[src/rtl/mem_port_arbiter.sv]
// mem_port_arbiter: shares one memory port between IF and DM.
// Grants one requester per access, guards fetch starvation, aborts hung accesses.
module mem_port_arbiter #(
  parameter int unsigned STARVE_LIMIT = 4,
  parameter int unsigned TIMEOUT      = 255
) (
  input  logic clk,
  input  logic rst_n,
  input  logic if_req,
  input  logic dm_req,
  input  logic mem_ready,
  output logic sel,
  output logic mem_valid,
  output logic if_gnt,
  output logic dm_gnt,
  output logic if_done,
  output logic dm_done,
  output logic if_err,
  output logic dm_err,
  output logic if_stall,
  output logic dm_stall
);

  typedef enum logic [1:0] {
    S_IDLE = 2'd0,
    S_BIF  = 2'd1,
    S_BDM  = 2'd2
  } state_t;

  localparam logic [3:0] LIM = 4'(STARVE_LIMIT);
  localparam bit TMO_EN = (TIMEOUT != 0);
  localparam logic [7:0] TMO_LAST =
    (TIMEOUT == 0) ? 8'd0 : 8'(TIMEOUT - 1);

  state_t r_state;
  state_t w_next;
  logic       r_sel;
  logic [3:0] r_starve;
  logic [7:0] r_wait;
  logic       w_idle;
  logic       w_tmo;
  logic       w_pick_dm;
  logic       w_pick_if;

  assign w_idle = (r_state == S_IDLE);

  // DM wins unless IF is waiting and DM already had its streak
  assign w_pick_dm = dm_req & (~if_req | (r_starve < LIM));
  assign w_pick_if = if_req & ~w_pick_dm;

  // watchdog fires only when memory is still silent on the last allowed cycle
  assign w_tmo = TMO_EN & ~w_idle & ~mem_ready
               & (r_wait == TMO_LAST);

  // state register
  always_ff @(posedge clk or negedge rst_n) begin
    if (!rst_n) r_state <= S_IDLE;
    else        r_state <= w_next;
  end

  // next state: every access returns through IDLE
  always_comb begin
    w_next = r_state;
    unique case (r_state)
      S_IDLE: begin
        if (w_pick_dm)      w_next = S_BDM;
        else if (w_pick_if) w_next = S_BIF;
      end
      S_BIF, S_BDM: begin
        if (mem_ready || w_tmo) w_next = S_IDLE;
      end
      default: w_next = S_IDLE;
    endcase
  end

  // output decode of the current state
  always_comb begin
    if_gnt = 1'b0;
    dm_gnt = 1'b0;
    unique case (r_state)
      S_BIF:   if_gnt = 1'b1;
      S_BDM:   dm_gnt = 1'b1;
      default: ;
    endcase
  end

  assign mem_valid = if_gnt | dm_gnt;
  assign if_done   = if_gnt & mem_ready;
  assign dm_done   = dm_gnt & mem_ready;
  assign if_err    = if_gnt & w_tmo;
  assign dm_err    = dm_gnt & w_tmo;
  assign if_stall  = if_req & ~if_done;
  assign dm_stall  = dm_req & ~dm_done;
  assign sel       = r_sel;

  // mux select changes only on a grant decision, so it is stable while busy
  always_ff @(posedge clk or negedge rst_n) begin
    if (!rst_n) begin
      r_sel <= 1'b0;
    end else if (w_idle) begin
      if (w_pick_dm)      r_sel <= 1'b1;
      else if (w_pick_if) r_sel <= 1'b0;
    end
  end

  // count DM grants taken over a waiting IF; an IF grant clears it
  always_ff @(posedge clk or negedge rst_n) begin
    if (!rst_n) begin
      r_starve <= 4'd0;
    end else if (w_idle) begin
      if (w_pick_dm && if_req)
        r_starve <= (r_starve < LIM) ? r_starve + 4'd1 : LIM;
      else if (w_pick_if)
        r_starve <= 4'd0;
    end
  end

  // wait-cycle counter, zero on the first busy cycle
  always_ff @(posedge clk or negedge rst_n) begin
    if (!rst_n) begin
      r_wait <= 8'd0;
    end else if (w_idle) begin
      r_wait <= 8'd0;
    end else if (!mem_ready && r_wait != 8'hFF) begin
      r_wait <= r_wait + 8'd1;
    end
  end

endmodule

[config.mk]
export PLATFORM = ihp-sg13g2
export DESIGN_NAME = mem_port_arbiter
export DESIGN_NICKNAME = d
export VERILOG_FILES = /design/src/rtl/mem_port_arbiter.sv
export SDC_FILE = /design/constraint.sdc
export NUM_CORES = 1
export LEC_CHECK = 0
export BUFFER_PORTS_ARGS = -buffer_cell sg13g2_buf_2
export CAP_MARGIN = 10
export CORE_AREA = 22 22 85 88
export CTS_CLUSTER_SIZE = 7
export DETAILED_ROUTE_END_ITERATION = 16
export DIE_AREA = 0 0 107 110
export GPL_TIMING_DRIVEN = 0
export PLACE_DENSITY = 0.61
export SETUP_SLACK_MARGIN = 0.02
export SYNTH_ARGS = -nofsm -noshare
export SYNTH_HDL_FRONTEND = slang
export SYNTH_SLANG_ARGS = --single-unit
[constraint.sdc]
create_clock -name clk -period 1.8 [get_ports clk]
set_clock_uncertainty 0.1 [all_clocks]
set_input_delay 0.45 -clock clk [delete_from_list [all_inputs] [get_ports clk]]
set_output_delay 0.45 -clock clk [all_outputs]
set_load 0.02 [all_outputs]
* Word level (Yosys, flattened, before mapping)
Index checks and enable logic that the tools add are counted.
** Cells by class
- Add/subtract/negate cells :: 2
- Multiply operators :: 0
- Div/mod/pow operators :: 0
- Order comparisons :: 1
- Equal/unequal tests :: 6
- Shift-type cells :: 0
- Muxes and demuxes :: 13
- Bitwise gates (word level) :: 18
- Reduce and logical (&&, ||, !) cells :: 12
** Operators with widths (count)
- $mux 8 :: 2
- $mux 4 :: 3
- $and 1x1->1 :: 10
- $add 8x1->8 const B :: 1
- $eq 8x8->1 const B :: 1
- $ne 8x8->1 const B :: 1
- $mux 2 :: 3
- $not 1->1 :: 6
- $reduce_and 2->1 :: 3
- $reduce_bool 2->1 :: 3
- $add 4x1->4 const B :: 1
- $lt 4x3->1 const B :: 1
- $mux 1 :: 4
- $pmux 2 s2 :: 1
- $ne 3x1->1 const B :: 1
- $eq 2x1->1 const B :: 1
- $eq 2x2->1 const B :: 1
- $logic_and 1x1->1 :: 2
- $logic_not 2->1 :: 1
- $ne 2x2->1 const B :: 1
- $or 1x1->1 :: 2
- $reduce_or 2->1 :: 1
- $logic_not 1->1 :: 1
- $logic_or 1x1->1 :: 1
** Storage, ports and cells
- Flip-flop bits (word level) :: 15
- Bits in latches :: 0
- RAM bits :: 0
- Bits in read-only memories :: 0
- Input bits :: 5
- Output and inout port bits :: 10
- Logic and storage cells :: 56
- Memories :: 0

* Longest topological paths before layout
Gate-level depths: netlist (run 1).
- Depth after elaboration :: 8
- Gate-level depth with buffers :: 4
- Depth with buffers taken out :: 4

* Least setup slack after synthesis (run 1)
No wires, ideal clock.
- Kind :: reg-to-output
- Start point :: reg r_state[0]
- End point :: out if_stall
- Arrival time :: 0.785 ns
- Data required time :: 1.250 ns
- Slack :: 0.465 ns
- Stages on the path, launching flop included :: 5
- Path buffers :: 0
- Path through :: dfrbpq_1 inv_1 nor2_1 and2_1 nor2b_1
** Between the ends
- Cells in the longest elaborated chain, start to end :: 5
** RTL lines
- from (decl) :: RTL line 35 : state_t r_state;
- from (signal assigned) :: RTL line 58 : else r_state <= w_next;
- $eq 2x1->1 :: RTL line 80 : unique case (r_state)
- $mux 1 :: RTL line 80
- net if_gnt :: RTL line 14 : output logic if_gnt,
- $and 1x1->1 :: RTL line 88 : assign if_done = if_gnt & mem_ready;
- net if_done :: RTL line 16 : output logic if_done,
- $not 1->1 :: RTL line 92 : assign if_stall = if_req & ~if_done;
- $and 1x1->1 :: RTL line 92
- to (decl) :: RTL line 20 : output logic if_stall,
The timed path passes the listed nets, and every way through them passes these cells.

* Worst setup path after layout (run 1)
- Start point :: reg r_wait[6]
- End point :: out if_err
** Between the ends
- Cells in the longest elaborated chain, start to end :: 3
** RTL lines
- from (decl) :: RTL line 39 : logic [7:0] r_wait;
- from (signal assigned) :: RTL line 125 : r_wait <= r_wait + 8'd1;
- $eq 8x8->1 :: RTL line 53 : & (r_wait == TMO_LAST);
- $and 1x1->1 :: RTL line 53
- $and 1x1->1 :: RTL line 90 : assign if_err = if_gnt & w_tmo;
- to (decl) :: RTL line 18 : output logic if_err,
Every way passes these cells.

==> results.md, run 1 <==
- Of all nets on the critical path, the largest fanout is 4.
- The clock period could shrink to 1600 ps.
- Entering global routing, the biggest net connects 9 pins.
- The mean cell area of the mapped netlist is 16.2 sq um.
- The hold violation total from the final report is 0.
- Data arrives at the worst endpoint at 1050 ps.
- The clock tree from TritonCTS is done.
- The repair_antennas step left the layout with diodes totalling 0.
- By startpoint and endpoint, the worst setup path is classified as reg -> out.
- The highest attainable clock frequency is between 600 and 700 MHz.
- For this block, the initial DRC count from the detailed router was 63.
- For the worst-skew pair, the clock arrives at the later sink with an insertion delay of 180 ps.
- The first-pass iteration count of the detailed router is 4.
- The count of final max-slew check failures is 0.
- In the layout the commonest cells are 17 x sg13g2_buf_2, 14 x sg13g2_dfrbpq_1, 11 x sg13g2_nor2_1.
- After the last flow step, the layout net total stands at 109.
- The global-route Metal4 utilization is 0%.
- The number of max-fanout violations in the final report was 0.
- The flow ran to the end, and the final reports show no timing, DRC or antenna violations.
- The TritonCTS buffer count is 3.
- Once the clock tree was built, the resizer swapped 0 gates to a different size.
- Clock-pin slew was measured on the worst setup and hold paths at 80 ps.
- The overall global routing resource usage is 3.18%.
- The number of buffers inserted by hold repair at cts is 0.
- The most common library cell in the layout ignoring fill and taps is sg13g2_buf_2.
- The die is ~110 um wide.
- The area of the core is 4040 sq um.
- The clock passes through at most 2 buffers.
- The tightest min-delay check is of the reg -> reg type.
- The via density per instance is 6.19.
- In this run the clock root is driven by a sg13g2_buf_2.
- The Metal3 capacity usage during global routing is 5.45%.
- For this block, the routed nets add up to 2430 um of wire.
- The number of buffer cells added on primary ports is 14.
- The initial utilization of the core area, before any placement, comes to 32.8%.
- Summing over every cut layer, the via total after detailed routing is 631.
- The CTS sink count is 14.
- The layer with the highest usage after global routing is Metal2.
- The cell area after placement is approximately 1500 sq um.
- The synthesized netlist net count is 87.
- The sequential-to-total area share from yosys stat is 51.8%.
- The number of remaining DRC errors is 0.
- The routability congestion estimate from global placement is 0.515.
- The floorplan step defined a die boundary enclosing about 12000 sq um.
- After global routing the overflow that remains totals 0.
- The analysis attributes to cell leakage a power of 163 nW.
- The capturing element type of the critical path is an output port.
- At the worst endpoint, the required time is 1250 ps.
- The routed length on Metal4 is 24 um.
- In this run the cell area of the synthesized design comes to 1320 sq um.
- Dividing the detail-routed wire length by the instance count gives between 20 and 25 um.
- The initialized floorplan defines 17 standard-cell rows.
- The fraction of layout cells with a size suffix above 1 is 19.6%.
- Summed over all nets, wire length on Metal3 after detailed routing comes to 1130 um.
- The worst pin sits at a relative slew slack of 90.8%.
- The tap cell count is 0.
- Setup repair after global routing left no endpoint under its margin.
- Setup violations remaining at the end of the flow were counted as 0.
- The first global-routing pass estimated 4020 um of wire.
- The worst-margin pin slew is 232 ps.
- The relative area change from synthesis to final layout is 13.3%.
- Across the run, the number of max-cap violations was 0.
- The worst IR drop on VDD is 3150 uV.
- Counting the fill cells in the layout gives 269.
- The post-route clock period utilization is 88.8%.
- The estimated wirelength of the detail-placed design is between 1500 and 2000 um.
- The global-route Metal2 utilization is between 7 and 8%.
- The summed area of non-filler cells in the final layout is around 1500 sq um.
- Pin placement for this block handled 15 I/O pins.
- The number of antenna violations at the first check in global routing is 0.
- The worst setup path is launched from a register.
- In this run the number of H-tree levels came out at 1.
- Synthesis produced 82 cells.
- The floorplan die height is approximately 110 um.
- Summed over all failing endpoints, the final setup total negative slack is 0 ps.
- After synthesis the netlist holds a flip-flop and latch count of 14.
- In this run the remaining antenna-violating nets after routing total 0.
- The netlist uses 20 different library cells.
- The yosys synthesis warning count is 1.
- The power per cell area is 614 nW/um^2.
- The post-CTS setup buffer count is 0.
- The number of global-route vias before repair is about 700.
- The sum of routed wire segments on Metal2 is 1280 um.
-- stage by stage --
step	setup slack [ps]	instances	hold slack [ps]	utilization, %	power (W)
after detailed placement	407	99	181	36.5	0.000838
after global placement	408	96	180	35.9	0.000826
after floorplan	465	82	170	-	0.000736
after CTS	184	102	214	37.1	0.000930
after global routing	99.8	102	249	37.1	0.000981
final	202	102	210	37.1	0.000922
-- layout make-up --
cell class                      count  area [sq um]  share of cell area [%]
Clock buffer                        3          27.2                    1.81
Inverter                            5          27.2                    1.81
Multi-Input combinational cell     63           611                    40.7
Sequential cell                    14           686                    45.7
Timing Repair Buffer               17           149                    9.92
-- cells in the mapped netlist --
library cell / instances / area, sq um
sg13g2_nand2_1: 8 / 58.1
sg13g2_nand2b_1: 6 / 54.4
sg13g2_nor2_2: 1 / 10.9
sg13g2_dfrbpq_1: 14 / 686
sg13g2_o21ai_1: 3 / 27.2
sg13g2_a21o_1: 3 / 38.1
sg13g2_nor2b_1: 6 / 54.4
sg13g2_and4_1: 2 / 29.0
sg13g2_or2_1: 1 / 9.07
sg13g2_a21oi_1: 4 / 36.3
sg13g2_a221oi_1: 4 / 58.1
sg13g2_nand3_1: 3 / 27.2
sg13g2_nor2_1: 11 / 79.8
sg13g2_mux2_1: 1 / 18.1
sg13g2_inv_1: 5 / 27.2
sg13g2_nor4_2: 1 / 21.8
sg13g2_nand2b_2: 1 / 14.5
sg13g2_and2_1: 2 / 18.1
sg13g2_nor3_1: 5 / 45.4
sg13g2_nand4_1: 1 / 10.9
-- sequential cells by signal, indices dropped and copies added, names as in the netlist --
register  count
r_starve      3
r_wait        8
sel           1
r_state       2
-- cell families (layout without fill, tap and decap cells) --
group	after synthesis	after routing	share of synthesized area, %
AO/OA/AOI/OAI	14	14	12.1
buffers and inverters	5	25	2.05
flip-flops	14	14	51.8
multiplexers	1	1	1.37
AND/OR/NAND/NOR	48	48	32.7
-- per-layer routing --
| metal | part of all wire (%) | up-vias |
|---|---|---|
| Metal3 | 46 | 11 |
| Metal1 | - | 335 |
| Metal5 | 0 | - |
| Metal4 | 0.99 | 0 |
| Metal2 | 53 | 285 |
-- worst max-delay path: stages, from the launching register on --
cell	delay, ps
sg13g2_dfrbpq_1	230
sg13g2_and4_1	210
sg13g2_nand2_1	110
sg13g2_nand2b_1	130
sg13g2_nor2_1	80
sg13g2_buf_2	120
-- power by group --
group | internal [W] | switching [W]
Combinational | 0.000103 | 0.000157
Clock | 0.0000337 | 0.0000634
Sequential | 0.000524 | 0.0000406
Total | 0.000661 | 0.000261
-- worst paths after layout --
check	from	endpoint	slack, ps	cells after the start
hold reg to reg	sel	sel	210	2
setup reg to reg	r_state[0]	r_starve[2]	710	5
setup / recovery	r_wait[6]	if_err	200	5
min in group asynchronous	rst_n	r_wait[5]	550	2
max in group asynchronous	rst_n	r_wait[3]	980	2
hold / removal	sel	sel	210	2
(Power assumes the default switching activity.)
==> inputs of run 2 (changes only) <==
Settings changed: PLACE_DENSITY 0.61 to 0.54.
==> run 2 against run 1 <==
Net effect: register-to-register slack got worse by 20 ps; via count shrank 2.2%; clock-buffer cell count unchanged; first-iteration DRC count shrank 19%; setup slack got worse by 7.0 ps; design area stayed put; worst hold slack got worse by 12 ps; fmax down 0.43%; flip-flop and latch count unchanged; global-route usage is 0.054 points lower.
==> results.md, run 2 (synthesized netlist as in run 1, its figures left out) <==
- Summed over all cells, the static leakage comes to 161 nW.
- Timing would allow up to 623 MHz.
- The overall global routing resource usage is 3.13%.
- During tapcell insertion the tool placed 0 well taps.
- The initial cell density of the core is roughly a third.
- The count of instances resized after the clock tree is built is 0.
- The worst-margin pin slew is 230 ps.
- Combinational logic is responsible for 28.3% of the overall power.
- The terminus of the critical flop-to-flop path is r_starve[2].
- The switching fraction of total power is around 28%.
- The library cells used most frequently in the layout, excluding fill and tap cells, are 17 x sg13g2_buf_2, 14 x sg13g2_dfrbpq_1, 11 x sg13g2_nor2_1.
- The post-route clock period utilization is 89.2%.
- At the worst endpoint, the arrival time is between 1000 and 1500 ps.
- STA classifies the critical path startpoint as a register.
- After filler insertion, the fill cell instance count of the layout stands at 274.
- In this run the worst hold path is classified as reg -> reg.
- The depth of the CTS H-tree is 1.
- After clock tree synthesis, the clock-pin slew on the worst setup and hold paths is 90 ps.
- The number of global-route vias before repair is 603.
- The number of buffers inserted by hold repair at cts is 0.
- The most common library cell in the layout ignoring fill and taps is sg13g2_buf_2.
- The critical path is of the reg -> out type.
- The area of the core is between 4000 and 5000 sq um.
- The number of antenna violations at the first check in global routing was 0.
- The first global-routing pass estimated 3840 um of wire.
- The run finished with clean final reports.
- The flip-flop count of the largest register, all copies and words added is 8.
- The clock network burns 10.7% of the power.
- Before antenna repair, the detailed router went through 4 iterations.
- The number of placed I/O pins is 15.
- Across the VDD grid, the largest voltage drop is 5150 uV.
- Dividing the detail-routed wire length by the instance count gives 24.6 um.
- The number of remaining DRC errors is 0.
- Summing internal, switching and leakage power gives 0.000922 W.
- The post-route netlist has 19.6% of its cells at a drive strength greater than 1.
- The number of setup violations in the final report is 0.
- The CTS sink count is 14.
- The die covers around 12000 sq um.
- The root cell of the clock tree is sg13g2_buf_2.
- The maximum buffer depth of the clock tree is 2.
- The number of buffer cells added on primary ports is 14.
- The row count is 17.
- The maximum number of pins on one net before global-route repair is 9.
- The cell depth of the worst flop-to-flop path is 5.
- The relative area change from synthesis to final layout is 13.3%.
- The relative contribution of sequential cells to total power is 61.0%.
- The number of vias after detailed routing is 617.
- The clock insertion delay at the later pin of the skew report is 180 ps.
- The power per cell area is 615 nW/um^2.
- The capturing element type of the critical path is an output port.
- The total number of nets in the final design is roughly 110.
- The critical register-to-register path startpoint is r_state[0].
- The peak fanout along the critical path is 4.
- The horizontal extent of the die is 107 um.
- In this run the power spent charging and discharging nets is 0.000262 W.
- After the first detailed-routing iteration, the DRC count stood at 51.
- The post-detailed-route count of antenna-violating nets is 0.
- The final layout contains routed wiring with a total length of between 2000 and 3000 um.
- The max-cap violation count is 0.
- The launch point of the critical path is r_wait[6].
- The via density per instance is 6.05.
- The register with the most flip-flops in the final layout is r_wait.
- The post-CTS setup buffer count is 0.
- In the final timing run, aggregate negative setup slack is 0 ps.
- The most critical setup path has its endpoint at if_err.
- For the worst setup path, the data required time is between 1000 and 1500 ps.
- The routability congestion estimate from global placement is a little under 0.5.
- The count of final max-slew check failures is 0.
- The worst relative slew slack is 90.8%.
- The minimum clock period is 1600 ps.
- The total overflow left after global routing is 0.
- The TritonCTS buffer count is 3.
- TritonCTS built the clock tree.
- The number of max-fanout violations in the final report is 0.
- The reg-to-reg setup timing slack is 690 ps.
- At the end of the flow the core is filled with cells to 37.1%.
- Once detailed placement completed, the half-perimeter wirelength came to approximately 1900 um.
- After detailed placement, the design holds a cell count of 99.
- The number of antenna diodes in the final layout is 0.
- The hold violation total from the final report is 0.
- The floorplan die height is between 100 and 150 um.
- Setup repair after global routing left no endpoint under its margin.
- The internal portion of the total power is 0.000661 W.
- The largest registers in the layout are r_wait x8, r_starve x3, r_state x2.
- The count of cells in the finished layout, fillers not included, comes to 102.
==> run 2: cell counts in the layout (fill, tap and decap cells not counted) <==
No cell type changed its count.
==> run 2: per-stage QoR <==
stage               setup slack, ps  hold WS [ps]  cell area [sq um]
finish                          195           198               1500
floorplan                       465           170               1320
global route                    125           227               1500
detailed placement              395           182               1470
CTS                             190           206               1500
global placement                416           178               1450
==> run 2: metal layers <==
layer / wire length (um) / vias to the layer above / share of wire [%] / GRT usage [%]
Metal3: 1090 / 2 / 44 / 5.06
Metal5: 0 / - / 0 / 0
Metal4: 6 / 0 / 0.24 / 0
Metal1: - / 336 / - / -
Metal2: 1410 / 279 / 56 / 7.72
==> run 2: area by class of cell <==
class,instances,area [sq um],area share [%]
clock buffers,3,27.2,1.81
repair buffers,17,149,9.92
inverters,5,27.2,1.81
multi-input cells,63,611,40.7
flip-flops and latches,14,686,45.7
==> run 2: worst min-delay path by stage <==
stage                    from   endpoint  slack [ps]  cells past startpoint
CTS                       sel        sel         210                      2
global placement          sel        sel         180                      2
finish                    sel        sel         200                      2
detailed placement        sel        sel         180                      2
global route              sel        sel         230                      2
floorplan           r_wait[7]  r_wait[7]         170                      2
==> run 2: power groups by stage <==
stage | clock network (W) | registers [W] | logic (W)
after CTS | 0.000102 | 0.000562 | 0.000269
after floorplan | 0 | 0.000571 | 0.000164
after global routing | 0.000113 | 0.000569 | 0.000293
after global placement | 0 | 0.000571 | 0.000257
after detailed placement | 0 | 0.000573 | 0.000268
final | 0.0000983 | 0.000563 | 0.000261
==> run 2: critical path, cell delays in order, from the launching register on <==
cell             delay [ps]
sg13g2_dfrbpq_1         230
sg13g2_and4_1           210
sg13g2_nand2_1          100
sg13g2_nand2b_1         130
sg13g2_nor2_1            80
sg13g2_buf_2            120
==> inputs of run 3 (changes only) <==
Settings changed: MAX_ROUTING_LAYER set to Metal4, PLACE_DENSITY 0.54 to unset, REMOVE_ABC_BUFFERS set to 1.
==> run 3 against run 2 <==
Net effect: critical endpoint unchanged; critical path type unchanged; register-to-register slack hardly changed; sequential power hardly changed; flip-flop and latch count stayed put; utilization stayed put; clock power is 0.7% lower; die area stayed put.
==> results.md, run 3 (synthesized netlist as in run 1, its figures left out) <==
- The TritonCTS buffer count is 3.
- The number of antenna violations at the first check in global routing came to 0.
- The clock passes through at most 2 buffers.
- The floorplan has 17 rows.
- The path class of the tightest hold or removal check is reg -> reg.
- The highest attainable clock frequency is 630 MHz.
- The worst-margin pin slew is 238 ps.
- After the first detailed-routing iteration, the DRC count stood at 68.
- Setup repair after global routing left no endpoint under its margin.
- The number of global-route vias before repair is 649.
- The number of buffer cells added on primary ports is 14.
- In this run, flip-flops and latches consume 60.8% of the power.
- For the finished layout, the period the worst path requires is 1590 ps.
- The switching fraction of total power is 28.7%.
- The clock network is responsible for 10.5% of the overall power.
- For this design the static power due to leakage is between 150 and 200 nW.
- The worst register-to-register path ends at r_starve[2].
- The reg-to-reg setup timing slack is 680 ps.
- The clock insertion delay at the later pin of the skew report is 180 ps.
- The clock tree from TritonCTS is done.
- The die area is 11800 sq um.
- The most common library cell in the layout ignoring fill and taps is sg13g2_buf_2.
- The required time of the worst setup path is 1250 ps.
- The top cell types in the final layout, fill and taps aside, are 17 x sg13g2_buf_2, 14 x sg13g2_dfrbpq_1, 11 x sg13g2_nor2_1.
- Total power for the finished layout comes to 0.000927 W.
- The worst relative slew slack is 90.5%.
- The number of buffers inserted by hold repair at cts is 0.
- The capturing instance or port of the critical path is if_err.
- By startpoint and endpoint, the worst setup path is classified as reg -> out.
- The internal power consumption is 0.000661 W.
- The post-route clock period utilization is 88.2%.
- The number of max-fanout violations in the final report is 0.
- The number of placed I/O pins is 15.
- The number of vias after detailed routing is between 600 and 700.
- The switching power of the nets is 0.000266 W.
- The cell depth of the worst flop-to-flop path is 5.
- In the final layout, the registers with the most flip-flops are r_wait x8, r_starve x3, r_state x2.
- Setup violations remaining at the end of the flow were counted as 0.
- For this configuration, the core starts out at a cell density of 32.8%.
- The number of remaining DRC errors is 0.
- The flow ran to the end, and the final reports show no timing, DRC or antenna violations.
- The clock transition at the register clock pins on the worst setup and hold paths after CTS is about 80 ps.
- The critical path launch point type is a register.
- After clock tree synthesis, the setup repair step added 0 buffers.
- In this run the worst setup path begins at r_wait[6].
- The via density per instance is 6.20.
- Of all nets on the critical path, the largest fanout is 4.
- The arrival time at the worst endpoint is 1040 ps.
- The count of instances resized after the clock tree is built is 0.
- The total number of nets in the final design is 109.
- The die is 107 um wide.
- The routability congestion estimate from global placement is 0.651.
- The remaining global-route overflow is 0.
- The post-detailed-route count of antenna-violating nets is 0.
- The register with the most flip-flops in the layout has 8 of them.
- After filler insertion, the fill cell instance count of the layout stands at 274.
- The estimated wirelength of the detail-placed design is 2030 um.
- STA classifies the critical path endpoint as an output port.
- Adding up every negative setup slack in the final design gives 0 ps.
- CTS placed an instance of sg13g2_buf_2 at the clock tree root.
- The max-cap violation count is 0.
- The count of final max-slew check failures is 0.
- The region available for standard cell placement spans ~4000 sq um.
- The number of antenna diodes in the final layout is 0.
- The overall global routing resource usage is 4.45%.
- The register ranked first by flip-flop count is r_wait.
- The worst IR drop on VDD is 2820 uV.
- After detailed routing, the total wire length is 2510 um.
- Tap insertion was completed with 0 tapcells.
- The post-detailed-route wirelength per cell is ~25 um.
- The maximum number of pins on one net before global-route repair is 9.
- For this design the ratio of total power to cell area is just over 600 nW/um^2.
- The critical register-to-register path startpoint is r_state[0].
- The first-pass iteration count of the detailed router is 4.
- The first-pass GRT wire length is 4120 um.
- The CTS sink count is 14.
- The share of total power dissipated in combinational logic is 28.6%.
- CTS built an H-tree with a depth of 1.
- In the final layout, the share of cells above drive strength 1 is 19.6%.
- Compared with the post-synthesis result, the final layout area differs by 13.3%.
- The hold violation total from the final report came to 0.
- The floorplan die height is approximately 110 um.
==> run 3: worst min-delay path by stage <==
stage | end | cells after the start | slack (ps) | startpoint
floorplan | r_wait[7] | 2 | 170 | r_wait[7]
global placement | sel | 2 | 180 | sel
detailed placement | sel | 2 | 180 | sel
CTS | sel | 2 | 210 | sel
global route | r_wait[7] | 2 | 240 | r_wait[7]
finish | sel | 2 | 200 | sel
==> run 3: critical path, stage by stage (launching register included) <==
cell             delay (ps)
sg13g2_dfrbpq_1         230
sg13g2_and4_1           210
sg13g2_nand2_1          110
sg13g2_nand2b_1         130
sg13g2_nor2_1            70
sg13g2_buf_2            110
==> run 3: routing by layer <==
metal / global-route usage, % / routed length (um)
Metal5: - / 0
Metal4: 0 / 13
Metal3: 5.00 / 1090
Metal2: 8.21 / 1410
==> run 3: metrics by stage <==
step           cells  hold WS [ps]  setup slack, ps  area [sq um]  utilization (%)
4_1_cts          102           213              193          1500             37.1
5_1_grt          102           237              112          1500             37.1
6_report         102           203              213          1500             37.1
3_5_place_dp      99           184              415          1470             36.5
3_3_place_gp      96           181              416          1450             35.9
2_1_floorplan     82           170              465          1320                -
==> run 3: layout make-up <==
class | instances | area, sq um | area share (%)
Clock buffer | 3 | 27.2 | 1.81
Sequential cell | 14 | 686 | 45.7
Multi-Input combinational cell | 63 | 611 | 40.7
Timing Repair Buffer | 17 | 149 | 9.92
Inverter | 5 | 27.2 | 1.81
==> run 3: power groups by stage <==
stage | clock (W) | combinational, W | sequential, W
after floorplan | 0 | 0.000164 | 0.000571
after global placement | 0 | 0.000253 | 0.000572
after detailed placement | 0 | 0.000270 | 0.000574
after CTS | 0.000102 | 0.000271 | 0.000563
after global routing | 0.000108 | 0.000298 | 0.000571
final | 0.0000976 | 0.000265 | 0.000564
